--- src/rtl/rv32i_mem_arbiter.sv ---
// rv32i_mem_arbiter
// Shares one single-port memory between the instruction-fetch port (I) and the
// load/store port (D). D has fixed priority, and a starvation counter forces
// one I grant after STARVE_LIMIT consecutive D grants made while I was waiting.
// One transaction is in flight at a time. A transaction that waits TIMEOUT
// cycles without mem_ack is aborted with an error.
module rv32i_mem_arbiter #(
  parameter int STARVE_LIMIT = 4,
  parameter int TIMEOUT      = 16
) (
  input  logic        clock,
  input  logic        reset,
  input  logic        i_req,
  input  logic [31:0] i_addr,
  output logic        i_ack,
  output logic        i_err,
  input  logic        d_req,
  input  logic        d_we,
  input  logic [31:0] d_addr,
  input  logic [31:0] d_wdata,
  input  logic [3:0]  d_wstrb,
  output logic        d_ack,
  output logic        d_err,
  output logic [31:0] rdata,
  output logic        mem_req,
  output logic        mem_we,
  output logic [31:0] mem_addr,
  output logic [31:0] mem_wdata,
  output logic [3:0]  mem_wstrb,
  input  logic        mem_ack,
  input  logic [31:0] mem_rdata,
  output logic        busy
);

  localparam int SCNT_W = $clog2(STARVE_LIMIT + 1);
  localparam int WCNT_W = (TIMEOUT > 1) ? $clog2(TIMEOUT) : 1;
  localparam logic [SCNT_W-1:0] SCNT_MAX  = SCNT_W'(STARVE_LIMIT);
  localparam logic [WCNT_W-1:0] WCNT_LAST = WCNT_W'((TIMEOUT > 0) ? TIMEOUT - 1 : 0);
  localparam bit TIMEOUT_EN = (TIMEOUT > 0);

  typedef enum logic [1:0] {
    IDLE   = 2'd0,
    ACCESS = 2'd1,
    DONE   = 2'd2
  } state_t;

  state_t            state;
  logic              sel_i;   // 1 = the transaction in flight belongs to port I
  logic [SCNT_W-1:0] scnt;
  logic [WCNT_W-1:0] wcnt;

  // I wins only when D is absent or D has starved a waiting I for long enough.
  logic pick_i;
  assign pick_i = i_req && (!d_req || (scnt == SCNT_MAX));

  // Last permitted wait cycle; a mem_ack in this same cycle still wins.
  logic timeout_hit;
  assign timeout_hit = TIMEOUT_EN && (wcnt == WCNT_LAST);

  // Arbitration FSM with all bus and completion outputs registered.
  always_ff @(posedge clock or posedge reset) begin
    if (reset) begin
      state     <= IDLE;
      sel_i     <= 1'b0;
      scnt      <= '0;
      wcnt      <= '0;
      i_ack     <= 1'b0;
      i_err     <= 1'b0;
      d_ack     <= 1'b0;
      d_err     <= 1'b0;
      rdata     <= '0;
      mem_req   <= 1'b0;
      mem_we    <= 1'b0;
      mem_addr  <= '0;
      mem_wdata <= '0;
      mem_wstrb <= '0;
      busy      <= 1'b0;
    end else begin
      i_ack <= 1'b0;
      i_err <= 1'b0;
      d_ack <= 1'b0;
      d_err <= 1'b0;
      case (state)
        IDLE: begin
          if (i_req || d_req) begin
            state   <= ACCESS;
            busy    <= 1'b1;
            mem_req <= 1'b1;
            wcnt    <= '0;
            sel_i   <= pick_i;
            if (pick_i) begin
              mem_we    <= 1'b0;
              mem_addr  <= i_addr;
              mem_wdata <= '0;
              mem_wstrb <= '0;
              scnt      <= '0;
            end else begin
              mem_we    <= d_we;
              mem_addr  <= d_addr;
              mem_wdata <= d_wdata;
              mem_wstrb <= d_we ? d_wstrb : 4'b0000;
              if (!i_req) begin
                scnt <= '0;
              end else if (scnt != SCNT_MAX) begin
                scnt <= scnt + SCNT_W'(1);
              end
            end
          end
        end
        ACCESS: begin
          if (mem_ack || timeout_hit) begin
            state   <= DONE;
            mem_req <= 1'b0;
            rdata   <= mem_ack ? mem_rdata : 32'h0;
            if (sel_i) begin
              i_ack <= 1'b1;
              i_err <= !mem_ack;
            end else begin
              d_ack <= 1'b1;
              d_err <= !mem_ack;
            end
          end else begin
            wcnt <= wcnt + WCNT_W'(1);
          end
        end
        DONE: begin
          state <= IDLE;
          busy  <= 1'b0;
        end
        default: begin
          state   <= IDLE;
          busy    <= 1'b0;
          mem_req <= 1'b0;
        end
      endcase
    end
  end

endmodule

--- config.mk ---
export PLATFORM = ihp-sg13g2
export DESIGN_NAME = rv32i_mem_arbiter
export DESIGN_NICKNAME = d
export VERILOG_FILES = /design/src/rtl/rv32i_mem_arbiter.sv
export SDC_FILE = /design/constraint.sdc
export NUM_CORES = 1
export LEC_CHECK = 0
export ABC_AREA = 1
export ABC_CLOCK_PERIOD_IN_PS = 3000
export BUFFER_PORTS_ARGS = -buffer_cell sg13g2_buf_2
export CORE_ASPECT_RATIO = 1.1
export CORE_MARGIN = 25
export CORE_UTILIZATION = 39
export CTS_CLUSTER_SIZE = 6
export DETAILED_ROUTE_END_ITERATION = 12
export GPL_TIMING_DRIVEN = 0
export PLACE_DENSITY = 0.65
export SYNTH_ARGS = -nofsm -noshare
export SYNTH_HDL_FRONTEND = slang
export SYNTH_SLANG_ARGS = --single-unit
--- constraint.sdc ---
create_clock -name clock -period 3 [get_ports clock]
set_input_delay 0.15 -clock clock [delete_from_list [all_inputs] [get_ports clock]]
set_output_delay 0.15 -clock clock [all_outputs]
set_load 0.02 [all_outputs]
Yosys cells after proc, flatten, opt, wreduce, memory -nomap -nowiden

Cells that the tools add are included.

Register bits after elaboration: 117
Input port bits: 138
Output and inout port bits: 107
Logic and storage cells: 74

Add/sub/neg operators: 2
Equality and inequality tests: 9
Mux-type cells: 31
Bitwise logic cells: 2
Reductions and logical operators: 15

Operators by type and width:

| kind                                                  | number |
|---|---|
| two-way mux 32 bit                                    | 3 |
| two-way mux 4 bit                                     | 4 |
| two-way mux 1 bit                                     | 15 |
| two-way mux 3 bit                                     | 3 |
| AND reduction 3 bit                                   | 3 |
| one-hot mux 4 bit (2 select lines)                    | 1 |
| AND reduction 2 bit                                   | 4 |
| inequality test 2 bit, second input constant          | 3 |
| adder 4 x 1 -> 4 bit, second input constant           | 1 |
| == test 4 bit, second input constant                  | 1 |
| two-way mux 2 bit                                     | 2 |
| one-hot mux 2 bit (2 select lines)                    | 1 |
| adder 3 x 1 -> 3 bit, second input constant           | 1 |
| == test 3 bit, second input constant                  | 1 |
| logical OR 1 bit                                      | 3 |
| inequality test 3 x 1 -> 1 bit, second input constant | 1 |
| inequality test 3 bit, second input constant          | 1 |
| one-hot mux 1 bit (3 select lines)                    | 1 |
| == test 2 x 1 -> 1 bit, second input constant         | 1 |
| == test 2 bit, second input constant                  | 1 |
| logical NOT 1 bit                                     | 2 |
| logical NOT 2 bit                                     | 1 |
| NOT 1 bit                                             | 2 |
| one-hot mux 1 bit (2 select lines)                    | 1 |
| 2 further kinds                                       | 2 |

Depth between registers and ports, before layout

Gate-level depths: netlist (run 1).

Depth in word-level cells: 5
Depth in mapped cells: 10
Depth with buffers taken out: 7

Worst setup path before layout (run 1)

Ideal clock, no wire load.

Path kind: reg2reg
From: register scnt[0]
To: register mem_addr[0]
Library setup time: 0.117 ns
Data arrival time: 0.754 ns
Required time: 2.883 ns
Slack: 2.129 ns
Stages on the path, launching flop included: 11
Path buffers: 3
Period minus slack after synthesis: 0.871 ns
Cell sequence: dfrbpq_1 -> nor2_2 -> nand2_2 -> nand2_2 -> buf_8 -> nand2_2 -> buf_8 -> buf_8 -> nand2_2 -> nand3_1 -> nand2_1

Cells in the longest elaborated chain, start to end: 4

RTL lines:

| item                     | line | RTL |
|---|---|---|
| start: declaration       | 49   | `logic [SCNT_W-1:0] scnt;` |
| start signal: assignment | 105  | `scnt <= scnt + SCNT_W'(1);` |
| == test 3 bit            | 54   | `assign pick_i = i_req && (!d_req \|\| (scnt == SCNT_MAX));` |
| logical OR 1 bit         | 54   |  |
| logical AND 1 bit        | 54   |  |
| two-way mux 32 bit       | 91   | `if (pick_i) begin` |
| end signal: assignment   | 93   | `mem_addr <= i_addr;` |
| end signal: assignment   | 99   | `mem_addr <= d_addr;` |
| end: declaration         | 27   | `output logic [31:0] mem_addr,` |

Every way passes these cells.
A chain may end at the register's enable or synchronous reset.

Worst setup path in the final report (run 1)

From: register scnt[0]
To: register mem_wstrb[0]

Cells in the longest elaborated chain, start to end: 4

RTL lines:

| item                   | line | RTL |
|---|---|---|
| == test 3 bit          | 54   |  |
| logical OR 1 bit       | 54   |  |
| logical AND 1 bit      | 54   |  |
| two-way mux 4 bit      | 91   |  |
| end signal: assignment | 101  | `mem_wstrb <= d_we ? d_wstrb : 4'b0000;` |
| end: declaration       | 29   | `output logic [3:0] mem_wstrb,` |

Every way passes these cells.

==> results of run 1 <==
==> logic make-up after synthesis <==
logic type / Yosys count / share of synthesized area [%]
and+or+nand+nor: 284 / 23.52
AOI/OAI and AO/OA: 73 / 6.412
xor gates and xnor gates: 1 / 0.1394
DFF: 117 / 55.04
buffers and inverters: 183 / 14.88
==> metrics by stage <==
stage,util (%),total power [mW],area (um2),hold WS (ns)
final,61.26,7.749,15800,0.03101
after global routing,61.26,8.127,15800,0.01956
after CTS,61.26,7.781,15800,0.01414
after detailed placement,50.51,5.494,13020,0.2787
after global placement,48.93,5.406,12620,0.2772
after floorplan,-,4.543,10410,0.2494
==> tightest hold or removal path, delay by kind of cell <==
kind	cells	cell delay, ns
simple gates	3	0.12
buf+inv	2	0.10
==> area by class of cell <==
class	count	share of cell area, %
clock buffer	49	9.522
clock inverter	11	0.3790
sequential	117	36.29
multi-input combinational	358	19.83
timing repair buffer	373	24.18
inverter	143	4.985
buffer	40	4.824
==> cells in the mapped netlist (2+ instances only) <==
cell type / n
inv_1: 140
dfrbpq_1: 117
nand2_1: 116
nand3_1: 104
o21ai_1: 68
nand2_2: 38
buf_8: 17
buf_4: 9
buf_2: 8
nor2_2: 8
nor2_1: 6
a21oi_1: 4
nand4_1: 4
nor3_1: 4
buf_1: 3
buf_16: 3
inv_2: 2
nor2b_1: 2
==> where the power goes <==
| part | switching (mW) | total, mW | internal [mW] |
|---|---|---|---|
| clock network | 0.623 | 2.21 | 1.59 |
| logic | 1.29 | 2.23 | 0.936 |
| registers | 0.233 | 3.31 | 3.08 |
==> layer usage <==
layer   GRT usage (%)  part of all wire [%]  vias to the layer above
Metal1              -                     -                     2987
Metal2          21.95                    53                     2620
Metal3          13.94                    44                      123
Metal4         0.5553                   3.1                        0
Metal5              0                     0                        -
==> state kept, by name (all words and copies together), names as in the netlist, 2 cells and up <==
| register | flops |
|---|---|
| mem_addr | 32 |
| rdata | 32 |
| scnt | 3 |
| state | 2 |
| wcnt | 4 |
| mem_wstrb | 4 |
| mem_wdata | 32 |
==> final timing paths <==
kind / from / to / slack [ns]
max: scnt[0]$_DFFE_PP0P_ / mem_wstrb[0]$_DFFE_PP0P_ / 1.41
min: d_addr[17] / mem_addr[17]$_DFFE_PP0P_ / 0.03
max reg2reg: scnt[0]$_DFFE_PP0P_ / mem_wstrb[0]$_DFFE_PP0P_ / 1.41
min reg2reg: sel_i$_DFFE_PP0P_ / d_ack$_DFF_PP0_ / 0.28
max in group asynchronous: reset / mem_wdata[6]$_DFFE_PP0P_ / 2.13
min in group asynchronous: reset / scnt[1]$_DFFE_PP0P_ / 0.23
==> results.md, run 1 <==
- Final period util: 52.97%
- Pleak: a little under 800 nW
- Core ar.: roughly 26000 um2
- PnR worst setup slack: between 1 and 1.5 ns
- Antenna viol nets, final: 0
- Clock root buffer: buf_8
- Gr ovfl total: 0
- Overall Global Routing Usage: under 10%
- Well Taps: 0
- Final hold violations: 0
- Routed Metal4 length: around 960 um
- Buffers & Inverters on Critical Path: 5
- Share of layout cells above drive strength 1: approximately a third
- FP Rows: between 40 and 50
- DR WL Metal3: roughly 13000 um
- Path length in cells of the critical path: 11
- Max-fanout violation count: 1
- Pins Over Slew Limit: 0
- I/O Buffers: 243
- Area share of the largest cell type after synthesis: roughly 55%
- Die Ht: about 220 um
- Synth area leader: dfrbpq_1
- Max Root-Sink Buffers: 3
- Worst-path clk slew: 0.02 ns
- Library cells used by synthesis: 23
- Outcome: complete, but fails checks
- Htree depth: 5
- Top FF cell, synth: dfrbpq_1
- Routed len/inst: 27.92 um
- Worst Tran Pin Value: 0.2716 ns
- Max IR drop VDD: roughly 0.0063 V
- Sequential area share after synthesis: a little under three fifths
- Slowest cell on crit path: dlygate4sd3_1
- CP required: about 3.2 ns
- Residual DRC: 0
- Initial core utilization: roughly two fifths
- Clock latency on the worst-skew pair: approximately 0.36 ns
- Gpl congestion: slightly below 0.6
- Setup TNS: 0 ns
- RSZ-0062 raised after global routing: false
- Setup crit end kind: flop
- DP Wirelength: 22740 um
- Pre-CTS setup slack: about 1.5 ns
- Commonest non-fill, non-tap cell in the layout: buf_2
- CTS Sinks: 117
- Drt total wl: ~30000 um
- Placed cells: 957
- Multi-input gate area: around 3100 um2
- Avg Cell Area, Syn: between 15 and 20 um2
- Crit path max fanout: 8
- Cts hold-fix bufs: 74
- First DRT Iteration DRCs: around 280
- Slowest stage delay, CP: about 0.42 ns
- Postcts setup bufs: 0
- Syn nets: just under 800
- Yosys warns: 1
- Non-Filler Instances: 1091
- Post-CTS resize count: 0
- R2R cell count: 11
- Rel. slew slack: about nine tenths
- TritonCTS clock tree: built
- Via count of the first global-routing pass: 6017
- Synthesized flop and latch total: 117
- Cell chain of the critical path: nor2_2 -> nand2_2 -> nand2_2 -> buf_8 -> nand2_2 -> buf_8 -> buf_8 -> buf_1 -> nand4_1 -> dlygate4sd3_1 -> nand2_1
- Critical path class: reg2reg
- Post-Syn Instances: roughly 660
- Via Count: 5730
- Mapped cell area: approximately 10000 um2
- Top post-synthesis cells by area: dfrbpq_1, nand3_1, nand2_1, inv_1, o21ai_1
- Total CTS buffers: just under 50
- Die area: 45560 um2
- Final setup fails: 0
- Critical Path AT: roughly 1.8 ns
- Max Cap Viol: 0
- Critical path's top delay family: buffers and inverters
- Fmax: between 600 and 700 MHz
- Power per cell area: 490.6 nW/um2
- Layout net count: ~1200
- Hold depth: 5
- DR pass1 iterations: 4
- Initial antenna violation count: 0
- Die width: 205.8 um
- Layout area overhead: 51.70%
- Largest net degree at the start of global routing: 17
- Most frequent cells in the layout: buf_2, inv_1, dfrbpq_1
- Critical path launch point type: flop
- Register Area: 5732 um2
- Metal2 Wirelength: about 16000 um
- Antenna Cells: 0
- Io pins: 245
- Failing checks: fanout limit
- Layout Skew: 0.005689 ns
- Min cycle time layout: ~1.6 ns
- Global-route wire length before repair: 44520 um
- Fill count: 1315
- Hold crit path type: in2reg
- Via-per-instance ratio: 5.252
Note: power is estimated with default switching activity, not from simulation.
==> run 2: changes to the inputs <==
--- a/config.mk
+++ b/config.mk
@@ -5,8 +5,8 @@
 export SDC_FILE = /design/constraint.sdc
 export NUM_CORES = 1
 export LEC_CHECK = 0
-export ABC_AREA = 1
-export ABC_CLOCK_PERIOD_IN_PS = 3000
+export ABC_AREA = 0
+export ABC_CLOCK_PERIOD_IN_PS = 1400
 export BUFFER_PORTS_ARGS = -buffer_cell sg13g2_buf_2
 export CORE_ASPECT_RATIO = 1.1
 export CORE_MARGIN = 25
@@ -14,7 +14,7 @@
 export CTS_CLUSTER_SIZE = 6
 export DETAILED_ROUTE_END_ITERATION = 12
 export GPL_TIMING_DRIVEN = 0
-export PLACE_DENSITY = 0.65
+export PLACE_DENSITY = 0.7
 export SYNTH_ARGS = -nofsm -noshare
 export SYNTH_HDL_FRONTEND = slang
 export SYNTH_SLANG_ARGS = --single-unit
==> constraint.sdc (replaced) <==
create_clock -name clock -period 1.4 [get_ports clock]
set_input_delay 0.07 -clock clock [delete_from_list [all_inputs] [get_ports clock]]
set_output_delay 0.07 -clock clock [all_outputs]
set_load 0.02 [all_outputs]
==> run 2 against run 1 <==
The flow still finishes with violations (fanout limit); highest routed layer is now Metal5; critical endpoint is now mem_addr[28]$_DFFE_PP0P_; register-to-register slack worse by 1.3 ns; combinational power up 110%; largest cell class unchanged; clock skew up 0.00095 ns; first-iteration DRC count up 54%; setup slack worse by 1.3 ns; worst hold slack better by 0.069 ns; cell count down 7.3%.
==> results.md, run 2 <==
- Outcome: complete, but fails checks
- Routed len/inst: ~31 um
- Critical path launch point type: flop
- Fin area: 15570 um2
- Flop2flop setup slack: between 0.08 and 0.09 ns
- Worst-path clk slew: approximately 0.02 ns
- Antenna Cells: 0
- Synth cell count leaders: dfrbpq_1, inv_1, a22oi_1
- Largest net degree at the start of global routing: 17
- Combinational Power Share: between 20 and 30%
- Post-Syn Instances: 516
- Mapped cell area: ~9200 um2
- Final period util: ~94%
- Sequential area share after synthesis: 62.66%
- TritonCTS clock tree: built
- Die width: slightly below 200 um
- Reg power frac: about 43%
- Pleak: about 640 nW
- Most frequent cells in the layout: buf_2, dlygate4sd3_1, dfrbpq_1
- DP Wirelength: 21190 um
- Hold crit path type: in2async
- Setup crit end kind: flop
- Clock latency on the worst-skew pair: roughly 0.36 ns
- Critical path class: reg2reg
- Crit path max fanout: 6
- Library cells used by synthesis: 26
- RSZ-0062 raised after global routing: false
- Critical Path AT: 1.55 ns
- Via Count: 5667
- Clock root buffer: buf_8
- Min cycle time layout: between 1 and 1.5 ns
- Overall Power: ~17 mW
- Io pins: between 200 and 250
- Syn nets: about 650
- Gr ovfl total: 0
- Share of layout cells above drive strength 1: about a third
- Slowest stage delay, CP: 0.38 ns
- Area share of the largest cell type after synthesis: 62.66%
- Synth area leader: dfrbpq_1
- Top post-synthesis cells by area: dfrbpq_1, a22oi_1, inv_1, o21ai_1, nand2_1
- Largest regs: mem_addr: 32 flops, mem_wdata: 32 flops, rdata: 32 flops
- Sw power: approximately 4.7 mW
- Switching share of power: between 20% and 30%
- Slowest cell on crit path: dlygate4sd3_1
- Layout net count: 1140
- Max-fanout violation count: 1
- R2R cell count: 7
- Top FF cell, synth: dfrbpq_1
- FP Rows: 42
- Cell-internal power: 11.92 mW
- Synthesized flop and latch total: approximately 120
- Final setup fails: 0
- Overall Global Routing Usage: under 10%
- Layout area overhead: 70.22%
- Avg Cell Area, Syn: 17.73 um2
- Post-DP Area: 11750 um2
- Max Cap Viol: 0
- Multi-input gate area: ~2500 um2
- Max Root-Sink Buffers: 3
- Rel. slew slack: about nine tenths
- Yosys warns: 1
- Global-route wire length before repair: 45590 um
- Via-per-instance ratio: between 5 and 6
- Fill count: ~1000
- Pre-CTS setup slack: -0.04773 ns
- Htree depth: 5
- Initial antenna violation count: 0
- First DRT Iteration DRCs: around 420
- Power per cell area: roughly 1100 nW/um2
- CTS Sinks: 117
- DR pass1 iterations: 4
- Gpl congestion: around 0.61
- Top-count cell post-synth: dfrbpq_1
- R2R Path End: mem_addr[28]$_DFFE_PP0P_
- CP required: between 1.5 and 2 ns
- Cell chain of the critical path: nor2b_2 -> a21o_1 -> buf_4 -> buf_8 -> a21oi_1 -> a22oi_1 -> dlygate4sd3_1
- Failing checks: fanout limit
- I/O Buffers: about 240
- Via count of the first global-routing pass: about 5800
- Core ar.: approximately 23000 um2
- Final hold violations: 0
- Critical R2R Launch: scnt[2]$_DFFE_PP0P_
- Well Taps: 0
- Max IR drop VDD: approximately 0.015 V
- Path length in cells of the critical path: 7
- Fmax: between 700 and 800 MHz
- Commonest non-fill, non-tap cell in the layout: buf_2
- Drt total wl: approximately 32000 um
- Buffers & Inverters on Critical Path: 3
- Antenna viol nets, final: 0
- Post-layout util: around 67%
- Layout Skew: between 0.006 and 0.007 ns
- Register Area: 5732 um2
- Worst Tran Pin Value: roughly 0.25 ns
- Die Ht: ~210 um
- Die area: 41300 um2
- Pins Over Slew Limit: 0
- PnR worst setup slack: 0.08227 ns
- Residual DRC: 0
- Total CTS buffers: about 50
- Initial core utilization: a little under 40%
- Clock share of power: around 29%
- Critical path's top delay family: buffers and inverters
-- run 2: cell types whose count changed after synthesis, moves of 7 or more --
cell / before / now
nor2_2: 8 / 1
a22oi_1: 0 / 64
o21ai_1: 68 / 44
nand2_2: 38 / 0
a21oi_1: 4 / 37
buf_8: 17 / 5
nand3_1: 104 / 33
inv_1: 140 / 102
nand2_1: 116 / 48
buf_2: 8 / 21
-- run 2: stage by stage --
step	instances	hold WS, ns	setup TNS, ns
finish	1011	0.1003	0
global route	1011	0.08399	0
CTS	1010	0.08046	0
detailed placement	813	0.2370	-0.4249
global placement	760	0.2338	-43.51
floorplan	516	0.1287	0
-- run 2: power groups by stage --
stage               Sequential, mW  Combinational (mW)  Clock (mW)
floorplan                     7.77                1.65           0
detailed placement            7.03                4.41           0
global route                  7.17                5.17        4.95
CTS                           7.03                4.68        4.76
global placement              7.03                4.16           0
finish                        7.07                4.76        4.74
-- run 2: repair_timing --
action | CTS | global route
hold buffers | 137 | 0
hold endpoints to repair | 106 | 0
setup buffers | 0 | 1
endpoints found under the setup margin | 18 | 56
resized for setup | 1 | 6
-- run 2: worst max-delay path by stage --
stage,slack [ns],startpoint,end
2_1_floorplan,0.1,reset,busy$_DFFE_PP0P_
3_3_place_gp,-0.40,reset,mem_wdata[16]$_DFFE_PP0P_
3_5_place_dp,-0.05,state[1]$_DFFE_PP0P_,mem_wdata[10]$_DFFE_PP0P_
4_1_cts,0.04,state[1]$_DFFE_PP0P_,mem_addr[31]$_DFFE_PP0P_
5_1_grt,0.002,state[1]$_DFFE_PP0P_,mem_addr[31]$_DFFE_PP0P_
6_report,0.08,scnt[2]$_DFFE_PP0P_,mem_addr[28]$_DFFE_PP0P_
-- run 2: worst min-delay path: cells and delay by family --
kind     cells  cell delay, ns
buf+inv      3            0.26
-- run 2: kinds of logic (layout without fill, tap and decap cells) --
| group | after synthesis | after routing | share of synthesized area, % |
|---|---|---|---|
| compound gates | 148 | 148 | 16.06 |
| buf+inv | 137 | 632 | 10.63 |
| flops | 117 | 117 | 62.66 |
| mux | 1 | 1 | 0.1983 |
| simple gates | 113 | 113 | 10.45 |
-- run 2: area by class of cell --
type                       instances  area share (%)
clock inverter                    11          0.3844
multi-input combinational        262           15.75
sequential                       117           36.80
clock buffer                      49           9.658
inverter                         102           3.576
timing repair buffer             435           31.15
buffer                            35           2.679
-- run 2: layer usage --
| layer | wire (um) | GRT usage, % |
|---|---|---|
| Metal4 | 1417 | 0.4043 |
| Metal3 | 13750 | 15.19 |
| Metal5 | 1 | 0 |
| Metal2 | 16350 | 25.33 |
==> run 3: changes to the inputs <==
--- a/config.mk
+++ b/config.mk
@@ -9,7 +9,6 @@
 export ABC_CLOCK_PERIOD_IN_PS = 1400
 export BUFFER_PORTS_ARGS = -buffer_cell sg13g2_buf_2
 export CORE_ASPECT_RATIO = 1.1
-export CORE_MARGIN = 25
 export CORE_UTILIZATION = 39
 export CTS_CLUSTER_SIZE = 6
 export DETAILED_ROUTE_END_ITERATION = 12
==> run 3 against run 2 <==
The flow still finishes with violations (fanout limit); sequential power hardly changed; total power hardly changed; first-iteration DRC count is 13% lower; core utilization hardly changed; setup slack worse by 0.022 ns; register-to-register slack worse by 0.02 ns; count of clock-buffer cells in the layout stayed put; sequential share of layout area hardly changed; global-route usage is 1.4 points higher; final area hardly changed; critical endpoint is now mem_addr[2]$_DFFE_PP0P_; largest cell class unchanged.
==> results.md, run 3 (synthesis gave the netlist of run 2 again) <==
- Outcome: complete, but fails checks
- Failing checks: fanout limit
- Min cycle time layout: 1.340 ns
- Critical path class: reg2reg
- Gr ovfl total: 0
- Clock root buffer: buf_8
- Overall Global Routing Usage: between 10% and 20%
- DR pass1 iterations: 5
- Slowest stage delay, CP: between 0.2 and 0.25 ns
- Critical path launch point type: flop
- Initial core utilization: around two fifths
- Largest net degree at the start of global routing: 17
- Largest regs: mem_addr: 32 flops, mem_wdata: 32 flops, rdata: 32 flops
- CTS Sinks: approximately 120
- Post-layout util: between 60 and 70%
- Switching share of power: between 20% and 30%
- Via-per-instance ratio: 5.653
- Critical path's top delay family: buffers and inverters
- Final hold violations: 0
- Power per cell area: approximately 1100 nW/um2
- Crit path max fanout: 8
- Hold crit path type: in2async
- Sw power: 4.643 mW
- Slowest cell on crit path: buf_1
- Fmax: between 700 and 800 MHz
- Flop2flop setup slack: between 0.05 and 0.06 ns
- Most frequent cells in the layout: buf_2, dlygate4sd3_1, dfrbpq_1
- I/O Buffers: approximately 240
- Io pins: around 250
- Initial antenna violation count: 0
- Combinational Power Share: 28.8%
- DP Wirelength: 19620 um
- Metal2 Wirelength: ~15000 um
- Global-route wire length before repair: 44580 um
- FP Rows: 42
- Well Taps: 0
- Rel. slew slack: roughly 90%
- Layout area overhead: 70.10%
- Cell chain of the critical path: nor2b_2 -> a21o_1 -> buf_4 -> buf_8 -> buf_1 -> a21oi_1 -> a22oi_1
- Setup crit end kind: flop
- Via Count: roughly 5700
- Antenna viol nets, final: 0
- Max Cap Viol: 0
- Final period util: between 90% and 100%
- Total CTS buffers: between 40 and 50
- Gpl congestion: 0.5895
- Worst Tran Pin Value: 0.2683 ns
- Pins Over Slew Limit: 0
- Setup TNS: 0 ns
- First DRT Iteration DRCs: 368
- Antenna Cells: 0
- Die Ht: 195.6 um
- TritonCTS clock tree: built
- Worst-path clk slew: 0.02 ns
- Max Root-Sink Buffers: 3
- Max IR drop VDD: 0.01377 V
- Commonest non-fill, non-tap cell in the layout: buf_2
- Via count of the first global-routing pass: just under 6000
- PnR worst setup slack: between 0.05 and 0.06 ns
- Htree depth: 5
- Layout Skew: ~0.011 ns
- Reg power frac: 42.6%
- Die area: 35420 um2
- Layout net count: around 1100
- Max-fanout violation count: 1
- Cell-internal power: 11.92 mW
- Post-DP Area: 11750 um2
- DR WL Metal3: roughly 13000 um
- Critical Path AT: approximately 1.6 ns
- Clock latency on the worst-skew pair: between 0.3 and 0.4 ns
- Die width: approximately 180 um
- Core ar.: between 20000 and 25000 um2
- Drt total wl: 30400 um
- Clock share of power: ~29%
- CP required: approximately 1.6 ns
- RSZ-0062 raised after global routing: false
- Buffers & Inverters on Critical Path: 3
- Fin area: around 16000 um2
- Routed len/inst: between 30 and 40 um
- Pre-CTS setup slack: -0.04652 ns
- Routed Metal4 length: between 2000 and 2500 um
- Final setup fails: 0
- Residual DRC: 0
- Share of layout cells above drive strength 1: between 30% and 40%
- Pleak: about 640 nW
- Postcts setup bufs: 0
-- run 3: worst register-to-register path: cells and delay by family (launching register included) --
kind / cells / stage delay, ns
buffers and inverters: 3 / 0.43
AOI/OAI and AO/OA: 3 / 0.42
DFF: 1 / 0.20
and+or+nand+nor: 1 / 0.16
-- run 3: per-layer routing --
metal	track usage [%]	vias to the layer above	share of wire (%)
Metal1	-	2808	-
Metal4	2.519	6	7.8
Metal2	27.73	2615	50
Metal3	16.56	281	42
Metal5	0	-	0.049
-- run 3: cell type report --
class                   instances  area, um2
multi-input cells             262       2446
flip-flops and latches        117       5732
fillers                      1014       7526
plain buffers                  35      417.3
inverters                     102      557.0
clock inverters                11      59.88
clock buffers                  49       1504
repair buffers                434       4848
-- run 3: worst paths after layout --
path / start / endpoint / cells after the start
max: scnt[2]$_DFFE_PP0P_ / mem_addr[2]$_DFFE_PP0P_ / 7
min: reset / rdata[4]$_DFFE_PP0P_ / 3
max reg2reg: scnt[2]$_DFFE_PP0P_ / mem_addr[2]$_DFFE_PP0P_ / 7
min reg2reg: sel_i$_DFFE_PP0P_ / d_err$_DFF_PP0_ / 1
max in group asynchronous: reset / mem_addr[1]$_DFFE_PP0P_ / 6
min in group clock: d_wdata[23] / mem_wdata[23]$_DFFE_PP0P_ / 4
-- run 3: timing repair --
action                     4_1_cts  5_1_grt
resized for setup                1        6
setup endpoints to repair       11       46
hold endpoints to repair       106        0
hold buffers                   137        0
-- run 3: through the flow --
stage,hold WS [ns],cells,total power [mW]
2_1_floorplan,0.1287,516,9.413
3_3_place_gp,0.2337,760,11.14
3_5_place_dp,0.2375,813,11.39
4_1_cts,0.1192,1010,16.43
5_1_grt,0.1347,1010,17.25
6_report,0.1375,1010,16.56
-- run 3: power by group through the flow --
stage	clock, mW	sequential, mW	combinational (mW)
final	4.74	7.06	4.76
after global routing	4.94	7.16	5.15
after CTS	4.76	7.03	4.64
after detailed placement	0	7.04	4.36
after global placement	0	7.02	4.11
after floorplan	0	7.77	1.65
